$ cat src/rtl/instruction_fetch_unit.sv
// Instruction fetch stage: PC, imem valid/ready requests, one-entry stall hold buffer, redirects.
// Define IFU_MISALIGN_TRAP_EN to trap (HALT) on misaligned redirect targets.
module instruction_fetch_unit #(
   parameter logic [31:0] RESET_PC  = 32'h0000_0000,
   parameter logic [31:0] NOP_INSTR = 32'h0000_0013
) (
   input  logic        clk,
   input  logic        rst,
   output logic        imem_req_valid,
   input  logic        imem_req_ready,
   output logic [31:0] imem_addr,
   input  logic        imem_rsp_valid,
   input  logic [31:0] imem_rsp_data,
   input  logic        stall,
   input  logic        redirect_valid,
   input  logic [31:0] redirect_pc,
   output logic [31:0] pc_out,
   output logic [31:0] instruction_out,
   output logic        instr_valid,
   output logic        fetch_misaligned
);

   localparam logic [2:0] REQ   = 3'd0;
   localparam logic [2:0] WAIT  = 3'd1;
   localparam logic [2:0] FULL  = 3'd2;
   localparam logic [2:0] DRAIN = 3'd3;
`ifdef IFU_MISALIGN_TRAP_EN
   localparam logic [2:0] HALT  = 3'd4;
`endif

   logic [2:0]  state, state_d;
   logic [31:0] pc, pc_d;
   logic [31:0] pc_out_d, instr_out_d;
   logic        valid_d;
   logic [31:0] hold_pc, hold_pc_d;
   logic [31:0] hold_instr, hold_instr_d;
   logic [31:0] redir_target;
   logic        redirect_live;
   logic        slot_free;

`ifdef IFU_MISALIGN_TRAP_EN
   logic misaligned_q, misaligned_d;
   logic redir_bad;

   assign redir_target     = redirect_pc;
   assign redir_bad        = redirect_pc[1:0] != 2'b00;
   assign redirect_live    = redirect_valid && (state != HALT);
   assign fetch_misaligned = misaligned_q;
`else
   logic unused_redirect_lsb;

   assign redir_target        = {redirect_pc[31:2], 2'b00};
   assign unused_redirect_lsb = ^redirect_pc[1:0];
   assign redirect_live       = redirect_valid;
   assign fetch_misaligned    = 1'b0;
`endif

   assign imem_req_valid = (state == REQ) && !rst;
   assign imem_addr      = pc;
   assign slot_free      = !instr_valid || !stall;

   always_comb begin
      state_d      = state;
      pc_d         = pc;
      pc_out_d     = pc_out;
      instr_out_d  = instruction_out;
      valid_d      = instr_valid;
      hold_pc_d    = hold_pc;
      hold_instr_d = hold_instr;
`ifdef IFU_MISALIGN_TRAP_EN
      misaligned_d = misaligned_q;
`endif

      // Decode took the presented instruction; a load below overrides this.
      if (instr_valid && !stall) begin
         valid_d     = 1'b0;
         instr_out_d = NOP_INSTR;
      end

      case (state)
         REQ: begin
            if (imem_req_ready) state_d = WAIT;
         end
         WAIT: begin
            if (imem_rsp_valid) begin
               if (slot_free) begin
                  pc_out_d    = pc;
                  instr_out_d = imem_rsp_data;
                  valid_d     = 1'b1;
                  pc_d        = pc + 32'd4;
                  state_d     = REQ;
               end else begin
                  hold_pc_d    = pc;
                  hold_instr_d = imem_rsp_data;
                  state_d      = FULL;
               end
            end
         end
         FULL: begin
            if (!stall) begin
               pc_out_d    = hold_pc;
               instr_out_d = hold_instr;
               valid_d     = 1'b1;
               pc_d        = pc + 32'd4;
               state_d     = REQ;
            end
         end
         DRAIN: begin
            if (imem_rsp_valid) state_d = REQ;
         end
`ifdef IFU_MISALIGN_TRAP_EN
         HALT: begin
            valid_d     = 1'b0;
            instr_out_d = NOP_INSTR;
         end
`endif
         default: state_d = REQ;
      endcase

      // Redirect wins; DRAIN only if a request is still owed a response after this edge.
      if (redirect_live) begin
         pc_d         = redir_target;
         valid_d      = 1'b0;
         instr_out_d  = NOP_INSTR;
         hold_pc_d    = 32'h0;
         hold_instr_d = 32'h0;
         if (state == DRAIN) begin
            state_d = imem_rsp_valid ? REQ : DRAIN;
         end else if ((state == WAIT && !imem_rsp_valid) || (state == REQ && imem_req_ready)) begin
            state_d = DRAIN;
         end else begin
            state_d = REQ;
         end
`ifdef IFU_MISALIGN_TRAP_EN
         if (redir_bad) begin
            misaligned_d = 1'b1;
            state_d      = HALT;
         end
`endif
      end
   end

   always_ff @(posedge clk or posedge rst) begin
      if (rst) begin
         state           <= REQ;
         pc              <= RESET_PC;
         pc_out          <= 32'h0;
         instruction_out <= NOP_INSTR;
         instr_valid     <= 1'b0;
         hold_pc         <= 32'h0;
         hold_instr      <= 32'h0;
      end else begin
         state           <= state_d;
         pc              <= pc_d;
         pc_out          <= pc_out_d;
         instruction_out <= instr_out_d;
         instr_valid     <= valid_d;
         hold_pc         <= hold_pc_d;
         hold_instr      <= hold_instr_d;
      end
   end

`ifdef IFU_MISALIGN_TRAP_EN
   always_ff @(posedge clk or posedge rst) begin
      if (rst) misaligned_q <= 1'b0;
      else     misaligned_q <= misaligned_d;
   end
`endif

endmodule

$ cat config.mk
export PLATFORM = asap7
export DESIGN_NAME = instruction_fetch_unit
export DESIGN_NICKNAME = d
export VERILOG_FILES = /design/src/rtl/instruction_fetch_unit.sv
export SDC_FILE = /design/constraint.sdc
export NUM_CORES = 1
export LEC_CHECK = 0
export ABC_CLOCK_PERIOD_IN_PS = 746
export BUFFER_PORTS_ARGS = -buffer_cell BUFx4_ASAP7_75t_R
export CAP_MARGIN = 20
export CORE_UTILIZATION = 55
export CORNER = BC
export DETAILED_ROUTE_END_ITERATION = 12
export PLACE_DENSITY = 0.86
export SYNTH_ARGS = -nofsm -noshare
export SYNTH_HDL_FRONTEND = slang
export SYNTH_SLANG_ARGS = --single-unit
$ cat constraint.sdc
# times in ps, capacitances in fF
create_clock -name clk -period 746 [get_ports clk]
set_input_delay 0 -clock clk [delete_from_list [all_inputs] [get_ports clk]]
set_output_delay 0 -clock clk [all_outputs]
set_load 5 [all_outputs]
==> results.cfg, run 1 <==
[sta]
slew_viol_final = 0
fmaxAchievable_ghz = 2.623
fin_skew_ps = 4.514
slew_headroom = 0.3475
rsz0062_at_grt = false
whs_ps = 1.616
hold_viol = 0
timing.final.crit_share = 0.5111
setup_viol = 0
fin_crit_ps = 381.3
setup_tns_ps = 0
worst_pin_slew_ps = 208.8

[layout]
num-fill-cells = 1018
n_antenna_cell = 0
nets = 1500
ff_latch_area_um2 = 60.27
multi_input_area_um2 = 54.65
fin_area_um2 = 174.5
drive_above_1_share = 0.4511
final_cells = 1555
syn_to_final_growth_pct = 36.18

[routing]
drt.antenna.violating_nets = 0
routedWlPerCell_um = 2.055
vias = 11020
post-route-drc-count = 0
first_pass_iters = 4
drt-total-wl_um = 3195
drt_first_iter_violations = 264
vias_per_cell = 7.087

[placement]
dp_cells = 1267
place_area_um2 = 149.8
hpwl_um = 1861
place.gp.congestion = 0.5514
io_buffers = 163

[worst_setup_path]
critPathTopFamily = buffers and inverters
crit_path_start_kind = register
worst-r2r-cell-count = 7
worstSetupPathType = register to register
r2r-start = state[1]
crit_slowest_cell = INVx1
cpPeakStageDelay_ps = 95
r2r_slack_ps = 365
rr_endpoint = imem_addr[15]
cp_cell_sequence = INVx1, AND3x1, AOI21x1, BUFx3, OR5x1, OA211x2, BUFx2
cp.buffers_inverters = 3
cp.required_ps = 804
end_kind = register
worst-path-stages = 7
cp_max_fo = 68
cp.arrival_ps = 439

[clocking]
cts_sinks = 159
postCtsSetupBuffers = 0
clockBufferDepth = 2
cts_tree = done
cts_resized = 0
cts.clk_slew.worst_paths_ps = 17
clockRootBuffer = BUFx4
clkLatencyLatePin_ps = 63
htree_levels = 4
cts_hold_buf = 253
cts_buffers = 17

[synth]
synth-seq-cells = 159
syn_area_um2 = 128.1
async_reset_ff_frac = 1.000
synth_top_area_share = 0.4705
yosysTopAreaCell = DFFASRHQNx1
yosysWarnings = 1
ys_top_cells_by_area = DFFASRHQNx1, OA211x2, NAND2x1
synth_cells = 908
ys.flop_type = DFFASRHQNx1
yosysUniqueCellTypes = 33
synth_area_per_cell_um2 = 0.1411
seq_area_frac_synth = 0.4705
synthTopCellsByCount = DFFASRHQNx1, INVx1, OA211x2
yosysMostFrequentCell = DFFASRHQNx1

[power]
p_sw_frac = 0.3842
ir_worst_vdd_mv = 2.910
seq_power_share = 0.311
p_per_area_nw_per_um2 = 5797
switchingPower_uw = 388.6
combPwrFrac = 0.388
p_clk_frac = 0.301
internal_power_uw = 622.7
p_leak_nw = 86.89
finalPower_mw = 1.011

[floorplanning]
ios = 169
core-area_um2 = 230.2
die_area_um2 = 297.9
dieWidth_um = 17.26
start_util = 0.5564
rows = 56
dieHeight_um = 17.26

[grt]
grt_pass1_wl_um = 5076
grt-ovfl-total = 0
grt_max_degree = 102
gr-usage-all-layers = 0.1287
grt_pass1_vias = 10260

[hold_path]
hp-start = imem_rsp_data[19]
hold_class = input port to register
holdPathStages = 7
whs_endpoint = instruction_out[19]

[flow_run]
max-cap-violations = 0

[outcome]
outcome = completed
-- layer usage --
metal | GRT usage | share of wire | routed length [um] | vias to the layer above
M1 | - | - | - | 3994
M2 | 0.2793 | 0.31 | 1004 | 6003
M3 | 0.2851 | 0.54 | 1727 | 879
M4 | 0.02474 | 0.11 | 338 | 145
M5 | 0.03787 | 0.039 | 124 | 0
M6 | 0 | 0 | 0 | 0
M7 | 0 | 0 | 0 | -
-- state kept, by name, summed over array words and instances (netlist names) --
register         count
instr_valid          1
hold_pc             31
hold_instr          32
instruction_out     32
pc_out              31
imem_addr           30
state                2
-- metrics by stage --
step | setup WS [ps] | utilization
3_3_place_gp | 396.4 | 0.6491
4_1_cts | 376.4 | 0.7567
3_5_place_dp | 390.6 | 0.6505
6_report | 364.7 | 0.7577
5_1_grt | 352.7 | 0.7577
2_1_floorplan | 329.0 | -
-- layout make-up --
| cell class | instances | share of cell area |
|---|---|---|
| Clock inverter | 13 | 0.01254 |
| Sequential cell | 159 | 0.3455 |
| Multi-Input combinational cell | 507 | 0.3132 |
| Timing Repair Buffer | 427 | 0.2080 |
| Tap cell | 112 | 0.01872 |
| Inverter | 156 | 0.03936 |
| Tie cell | 162 | 0.04062 |
| Clock buffer | 19 | 0.02198 |
-- how the worst max path moves through the flow --
stage | start | to | slack (ps)
global placement | state[1] | imem_addr[22] | 396
CTS | state[1] | imem_addr[15] | 376
detailed placement | state[1] | imem_addr[15] | 391
finish | state[1] | imem_addr[15] | 365
global route | state[1] | imem_addr[15] | 353
floorplan | rst | instruction_out[0] | 329
-- logic make-up after synthesis --
| family | count (synthesis) | share of synthesized area |
|---|---|---|
| xor gates and xnor gates | 1 | 0.001252 |
| AOI/OAI and AO/OA | 282 | 0.2652 |
| and+or+nand+nor | 224 | 0.1600 |
| DFF | 159 | 0.4705 |
| other | 2 | 0.0006829 |
| buffers and inverters | 240 | 0.1023 |
-- cells in the final DEF, fill, tap and decap left out, types with 14 or more instances in the layout --
cell	instances
OA222x2	17
BUFx2	256
AO21x1	89
OR4x1	19
NAND2x1	91
AOI21x1	15
OR3x1	32
AO31x2	17
INVx1	154
NOR2x1	31
AND2x2	19
DFFASRHQNx1	159
BUFx10	16
BUFx4	164
OA211x2	106
OA22x2	15
TIEHIx1	159
OR5x1	14
-- worst min-delay path, cell delays in order --
cell and delay [ps]:
BUFx2 10, BUFx2 12, BUFx4 17, BUFx2 13, INVx1 5, OA222x2 15
NOR2x1 6
-- power by group through the flow --
stage                     sequential (mW)  clock [mW]  combinational [mW]
after floorplan                     0.313           0               0.262
after global placement              0.319           0               0.357
after detailed placement            0.320           0               0.359
after CTS                           0.314       0.305               0.390
after global routing                0.317       0.314               0.406
final                               0.314       0.304               0.393
Note: power is estimated with default switching activity, not from simulation.
==> inputs of run 2 (changes only) <==
--- a/config.mk
+++ b/config.mk
@@ -5,10 +5,10 @@
 export SDC_FILE = /design/constraint.sdc
 export NUM_CORES = 1
 export LEC_CHECK = 0
-export ABC_CLOCK_PERIOD_IN_PS = 746
+export ABC_CLOCK_PERIOD_IN_PS = 320
 export BUFFER_PORTS_ARGS = -buffer_cell BUFx4_ASAP7_75t_R
 export CAP_MARGIN = 20
-export CORE_UTILIZATION = 55
+export CORE_UTILIZATION = 52
 export CORNER = BC
 export DETAILED_ROUTE_END_ITERATION = 12
 export PLACE_DENSITY = 0.86
==> constraint.sdc (replaced) <==
# times in ps, capacitances in fF
create_clock -name clk -period 320 [get_ports clk]
set_input_delay 0 -clock clk [delete_from_list [all_inputs] [get_ports clk]]
set_output_delay 0 -clock clk [all_outputs]
set_load 5 [all_outputs]
==> results.cfg, run 2 (synthesis results as in run 1) <==
[outcome]
outcome = completed

[routing]
drt-total-wl_um = 3182
drt_first_iter_violations = 271
vias_per_cell = 7.021
post-route-drc-count = 0
wl_m4_um = 362
wl_m3_um = 1658
routedWlPerCell_um = 2.032
route.layer.m2.wl_um = 1037
first_pass_iters = 4
vias = 11000
drt.antenna.violating_nets = 0

[power]
p_per_area_nw_per_um2 = 13490
p_leak_nw = 87.50
ir_worst_vdd_mv = 7.949

[clocking]
clkLatencyLatePin_ps = 63
clockRootBuffer = BUFx4
cts_sinks = 159
cts_tree = done
cts_resized = 0
cts_buffers = 17
clockBufferDepth = 2
postCtsSetupBuffers = 0
cts.clk_slew.worst_paths_ps = 14
htree_levels = 4

[sta]
slew_viol_final = 0
fin_skew_ps = 4.253
setup_tns_ps = 0
fin_crit_ps = 289.4
hold_viol = 0
whs_ps = 2.983
setup_slack_ps = 30.64
rsz0062_at_grt = false
worst_pin_slew_ps = 172.1
slew_headroom = 0.4621
timing.final.crit_share = 0.9043
fmaxAchievable_ghz = 3.456
setup_viol = 0

[worst_setup_path]
worstSetupPathType = register to register
end_kind = register
cp.required_ps = 367
crit_path_start_kind = register
cp_max_fo = 51
cp.arrival_ps = 336

[floorplanning]
dieWidth_um = 17.70
dieHeight_um = 17.70
core-area_um2 = 241.0
rows = 57
start_util = 0.5315
ios = 169
die_area_um2 = 313.1

[layout]
nets = 1509
syn_to_final_growth_pct = 37.12
top_regs = hold_instr (32), instruction_out (32)
layout_common_cells = BUFx2, BUFx4, DFFASRHQNx1, TIEHIx1, INVx1
drive_above_1_share = 0.4545
n_antenna_cell = 0
final_common_cell = BUFx2

[placement]
place.gp.congestion = 0.5359
pre_cts_slack_ps = 63.31
io_buffers = 163
hpwl_um = 1964

[grt]
grt_pass1_wl_um = 5092
grt_pass1_vias = 10270
grt_max_degree = 63
grt-ovfl-total = 0
gr-usage-all-layers = 0.1219

[hold_path]
hold_class = input port to register

[flow_run]
max-cap-violations = 0
==> run 2: critical path, cell delays in order, from the launching register on <==
cell	delay (ps)
DFFASRHQNx1	44
BUFx3	38
AND3x1	40
AO21x1	17
BUFx3	31
AO31x2	32
OA211x2	19
BUFx2	13
==> run 2: final timing paths <==
kind | from | to | slack (ps) | depth (start not counted)
max | state[0] | imem_addr[30] | 31 | 7
min | redirect_pc[22] | imem_addr[22] | 3 | 6
max reg2reg | state[0] | imem_addr[30] | 31 | 7
min reg2reg | hold_pc[1] | pc_out[1] | 36 | 1
max in group asynchronous | rst | instruction_out[12] | 227 | 6
min in group asynchronous | rst | imem_addr[28] | 7 | 5
==> run 2: layout make-up <==
cell class	count	area, um^2
well taps	114	3.324
flip-flops and latches	159	60.27
fillers	1158	65.36
clock inverters	12	2.406
tie cells	162	7.086
multi-input cells	507	54.65
repair buffers	436	37.09
inverters	156	6.867
clock buffers	20	3.951
==> run 2: report_power, final <==
group          switching (mW)  internal [mW]
registers              0.0659          0.668
logic                   0.501          0.418
clock network           0.340          0.377
total                   0.907           1.46
==> run 2: per-stage QoR <==
stage                     cell area [um^2]  instances  utilization  power, mW
after detailed placement             150.7       1279       0.6253      1.589
after global placement               150.7       1279       0.6253      1.581
final                                175.6       1566       0.7288      2.370
after CTS                            175.6       1565       0.7285      2.369
after global routing                 175.6       1566       0.7288      2.431
after floorplan                      135.1       1068            -      1.337
==> run 2: repair_timing <==
action / in CTS / in global routing
endpoints found under the hold margin: 156 / 1
setup endpoints to repair: 0 / 0
hold buffers: 254 / 1
==> run 2: metal layers <==
metal / GRT usage / up-vias / part of all wire
M1: - / 4012 / -
M2: 0.2770 / 5956 / 0.33
M3: 0.2596 / 898 / 0.52
M4: 0.02215 / 129 / 0.11
M5: 0.03548 / 0 / 0.039
M6: 0 / 0 / 0
M7: 0 / - / 0
==> inputs of run 3 (changes only) <==
--- a/config.mk
+++ b/config.mk
@@ -5,13 +5,16 @@
 export SDC_FILE = /design/constraint.sdc
 export NUM_CORES = 1
 export LEC_CHECK = 0
+export ABC_AREA = 1
 export ABC_CLOCK_PERIOD_IN_PS = 320
 export BUFFER_PORTS_ARGS = -buffer_cell BUFx4_ASAP7_75t_R
 export CAP_MARGIN = 20
 export CORE_UTILIZATION = 52
 export CORNER = BC
 export DETAILED_ROUTE_END_ITERATION = 12
-export PLACE_DENSITY = 0.86
+export PLACE_DENSITY = 0.85
+export SETUP_SLACK_MARGIN = 40.0
+export SKIP_LAST_GASP = 1
 export SYNTH_ARGS = -nofsm -noshare
 export SYNTH_HDL_FRONTEND = slang
 export SYNTH_SLANG_ARGS = --single-unit
==> results.cfg, run 3 <==
[sta]
setup_viol = 0
fin_skew_ps = 4.958
hold_viol = 0
setup_tns_ps = 0
fmaxAchievable_ghz = 3.753
slew_viol_final = 0
fin_crit_ps = 266.5
worst_pin_slew_ps = 158.7
setup_slack_ps = 53.55
timing.final.crit_share = 0.8327
rsz0062_at_grt = false
slew_headroom = 0.5040

[power]
ir_worst_vdd_mv = 6.977
p_leak_nw = 91.89
internal_power_mw = 1.610
switchingPower_mw = 1.211
combPwrFrac = 0.454
seq_power_share = 0.297
finalPower_mw = 2.821
p_clk_frac = 0.249
p_per_area_nw_per_um2 = 15120
p_sw_frac = 0.4292

[routing]
post-route-drc-count = 0
drt_first_iter_violations = 228
vias = 11230
first_pass_iters = 4
wl_m3_um = 1716
vias_per_cell = 6.550
drt.antenna.violating_nets = 0
routedWlPerCell_um = 1.958
drt-total-wl_um = 3356
wl_m4_um = 417
route.layer.m2.wl_um = 1087

[synth]
synth_area_per_cell_um2 = 0.1350
syn_area_um2 = 135.2
yosysTopAreaCell = DFFASRHQNx1
yosysUniqueCellTypes = 27
synth_cells = 1001
async_reset_ff_frac = 1.000
yosysMostFrequentCell = DFFASRHQNx1
yosysWarnings = 1
seq_area_frac_synth = 0.4459
synth_top_area_share = 0.4459
synthTopCellsByCount = DFFASRHQNx1, INVx1, NOR2x1
ys_top_cells_by_area = DFFASRHQNx1, NOR2x1, AO21x1
synth-seq-cells = 159
ys.flop_type = DFFASRHQNx1

[outcome]
outcome = completed

[worst_setup_path]
cp.arrival_ps = 325
cpPeakStageDelay_ps = 56
cp_max_fo = 20
crit_slowest_cell = DFFASRHQNx1
cp.buffers_inverters = 5
r2r_slack_ps = 54
critPathTopFamily = buffers and inverters
cp_cell_sequence = INVx2, NOR2x1, INVx2, NOR2x1, BUFx3, AOI22x1, BUFx2, AOI21x1, BUFx2
worst-r2r-cell-count = 9
end_kind = register
cp.required_ps = 378
crit_path_start_kind = register
worstSetupPathType = register to register
worst-path-stages = 9

[clocking]
cts_buffers = 17
cts.clk_slew.worst_paths_ps = 16
postCtsSetupBuffers = 0
cts_sinks = 159
htree_levels = 4
clockBufferDepth = 2
cts_tree = done
clockRootBuffer = BUFx4
clkLatencyLatePin_ps = 64

[placement]
dp_cells = 1393
pre_cts_slack_ps = 51.90
io_buffers = 163
place.gp.congestion = 0.5545
hpwl_um = 2073

[layout]
final_util = 0.7276
drive_above_1_share = 0.3521
syn_to_final_growth_pct = 37.98
num-fill-cells = 1185
n_antenna_cell = 0
layout_common_cells = BUFx2, BUFx4, DFFASRHQNx1, TIEHIx1, NOR2x1
final_common_cell = BUFx2
final_cells = 1714
nets = 1653
top_regs = hold_instr (32), instruction_out (32)

[grt]
gr-usage-all-layers = 0.1264
grt_max_degree = 63
grt-ovfl-total = 0
grt_pass1_wl_um = 5368
grt_pass1_vias = 10820

[floorplanning]
start_util = 0.5273
rows = 59
dieHeight_um = 18.12
dieWidth_um = 18.12
core-area_um2 = 256.3
ios = 169
die_area_um2 = 328.4

[hold_path]
holdPathStages = 7
hold_class = input port to register

[flow_run]
max-cap-violations = 0
[run 3: cell count changes in the layout (fill, tap and decap cells not counted), sizes merged, moves of 30 or more]
cell,delta
OA211,-106
OAI21,+40
OR3,-33
BUF,+33
NOR2,+127
AOI21,+37
AOI22,+30
OAI22,+40
[run 3: stage by stage]
stage          hold slack [ps]  area (um^2)
6_report                0.2308        186.5
3_3_place_gp             21.18        159.2
3_5_place_dp             21.33        159.2
4_1_cts                -0.1771        186.3
5_1_grt                0.02496        186.5
2_1_floorplan            1.905        142.2
[run 3: worst register-to-register path, stage delays in order (launching register included)]
cell,delay (ps)
DFFASRHQNx1,56
INVx2,18
NOR2x1,22
INVx2,28
NOR2x1,21
BUFx3,31
AOI22x1,41
BUFx2,18
AOI21x1,8
BUFx2,19
[run 3: what timing repair did]
item                                    4_1_cts  5_1_grt
hold buffers                                286        3
gates resized for setup                       0        2
endpoints found under the hold margin       145        3
endpoints found under the setup margin        0       21
[run 3: cells by family after synthesis]
group                  share of synthesized area
buffers and inverters                    0.08866
AND/OR/NAND/NOR                           0.2056
other                                  0.0006472
flip-flops                                0.4459
AO/OA/AOI/OAI                             0.2485
XOR/XNOR                                 0.01068
[run 3: final cells by class]
cell class / instances / area (um^2) / area share
tap: 118 / 3.441 / 0.01845
sequential: 159 / 60.27 / 0.3232
timing repair buffer: 470 / 39.69 / 0.2128
clock inverter: 13 / 2.493 / 0.01337
inverter: 157 / 6.955 / 0.03729
tie: 162 / 7.086 / 0.03799
multi-input combinational: 616 / 62.85 / 0.3370
clock buffer: 19 / 3.718 / 0.01993
[run 3: path summary, 6_finish.rpt]
| path | start | to |
|---|---|---|
| worst min-delay path | imem_rsp_data[9] | instruction_out[9] |
| max in group asynchronous | rst | imem_addr[16] |
| min in group asynchronous | rst | pc_out[28] |
| worst max-delay path | state[1] | instruction_out[21] |
| worst max register to register | state[1] | instruction_out[21] |
| worst min register to register | hold_pc[12] | hold_pc[12] |
[run 3: per-layer routing]
metal / track usage / share of wire / vias to the layer above
M2: 0.2839 / 0.32 / 6032
M4: 0.03156 / 0.12 / 129
M3: 0.2693 / 0.51 / 882
M7: 0 / 0 / -
M5: 0.03350 / 0.040 / 0
M6: 0 / 0 / 0
M1: - / - / 4183
[run 3: power groups by stage]
stage / Clock, mW / Sequential, mW / Combinational [mW]
2_1_floorplan: 0 / 0.808 / 0.920
3_3_place_gp: 0 / 0.846 / 1.17
3_5_place_dp: 0 / 0.848 / 1.18
4_1_cts: 0.704 / 0.836 / 1.27
5_1_grt: 0.726 / 0.846 / 1.33
6_report: 0.702 / 0.838 / 1.28
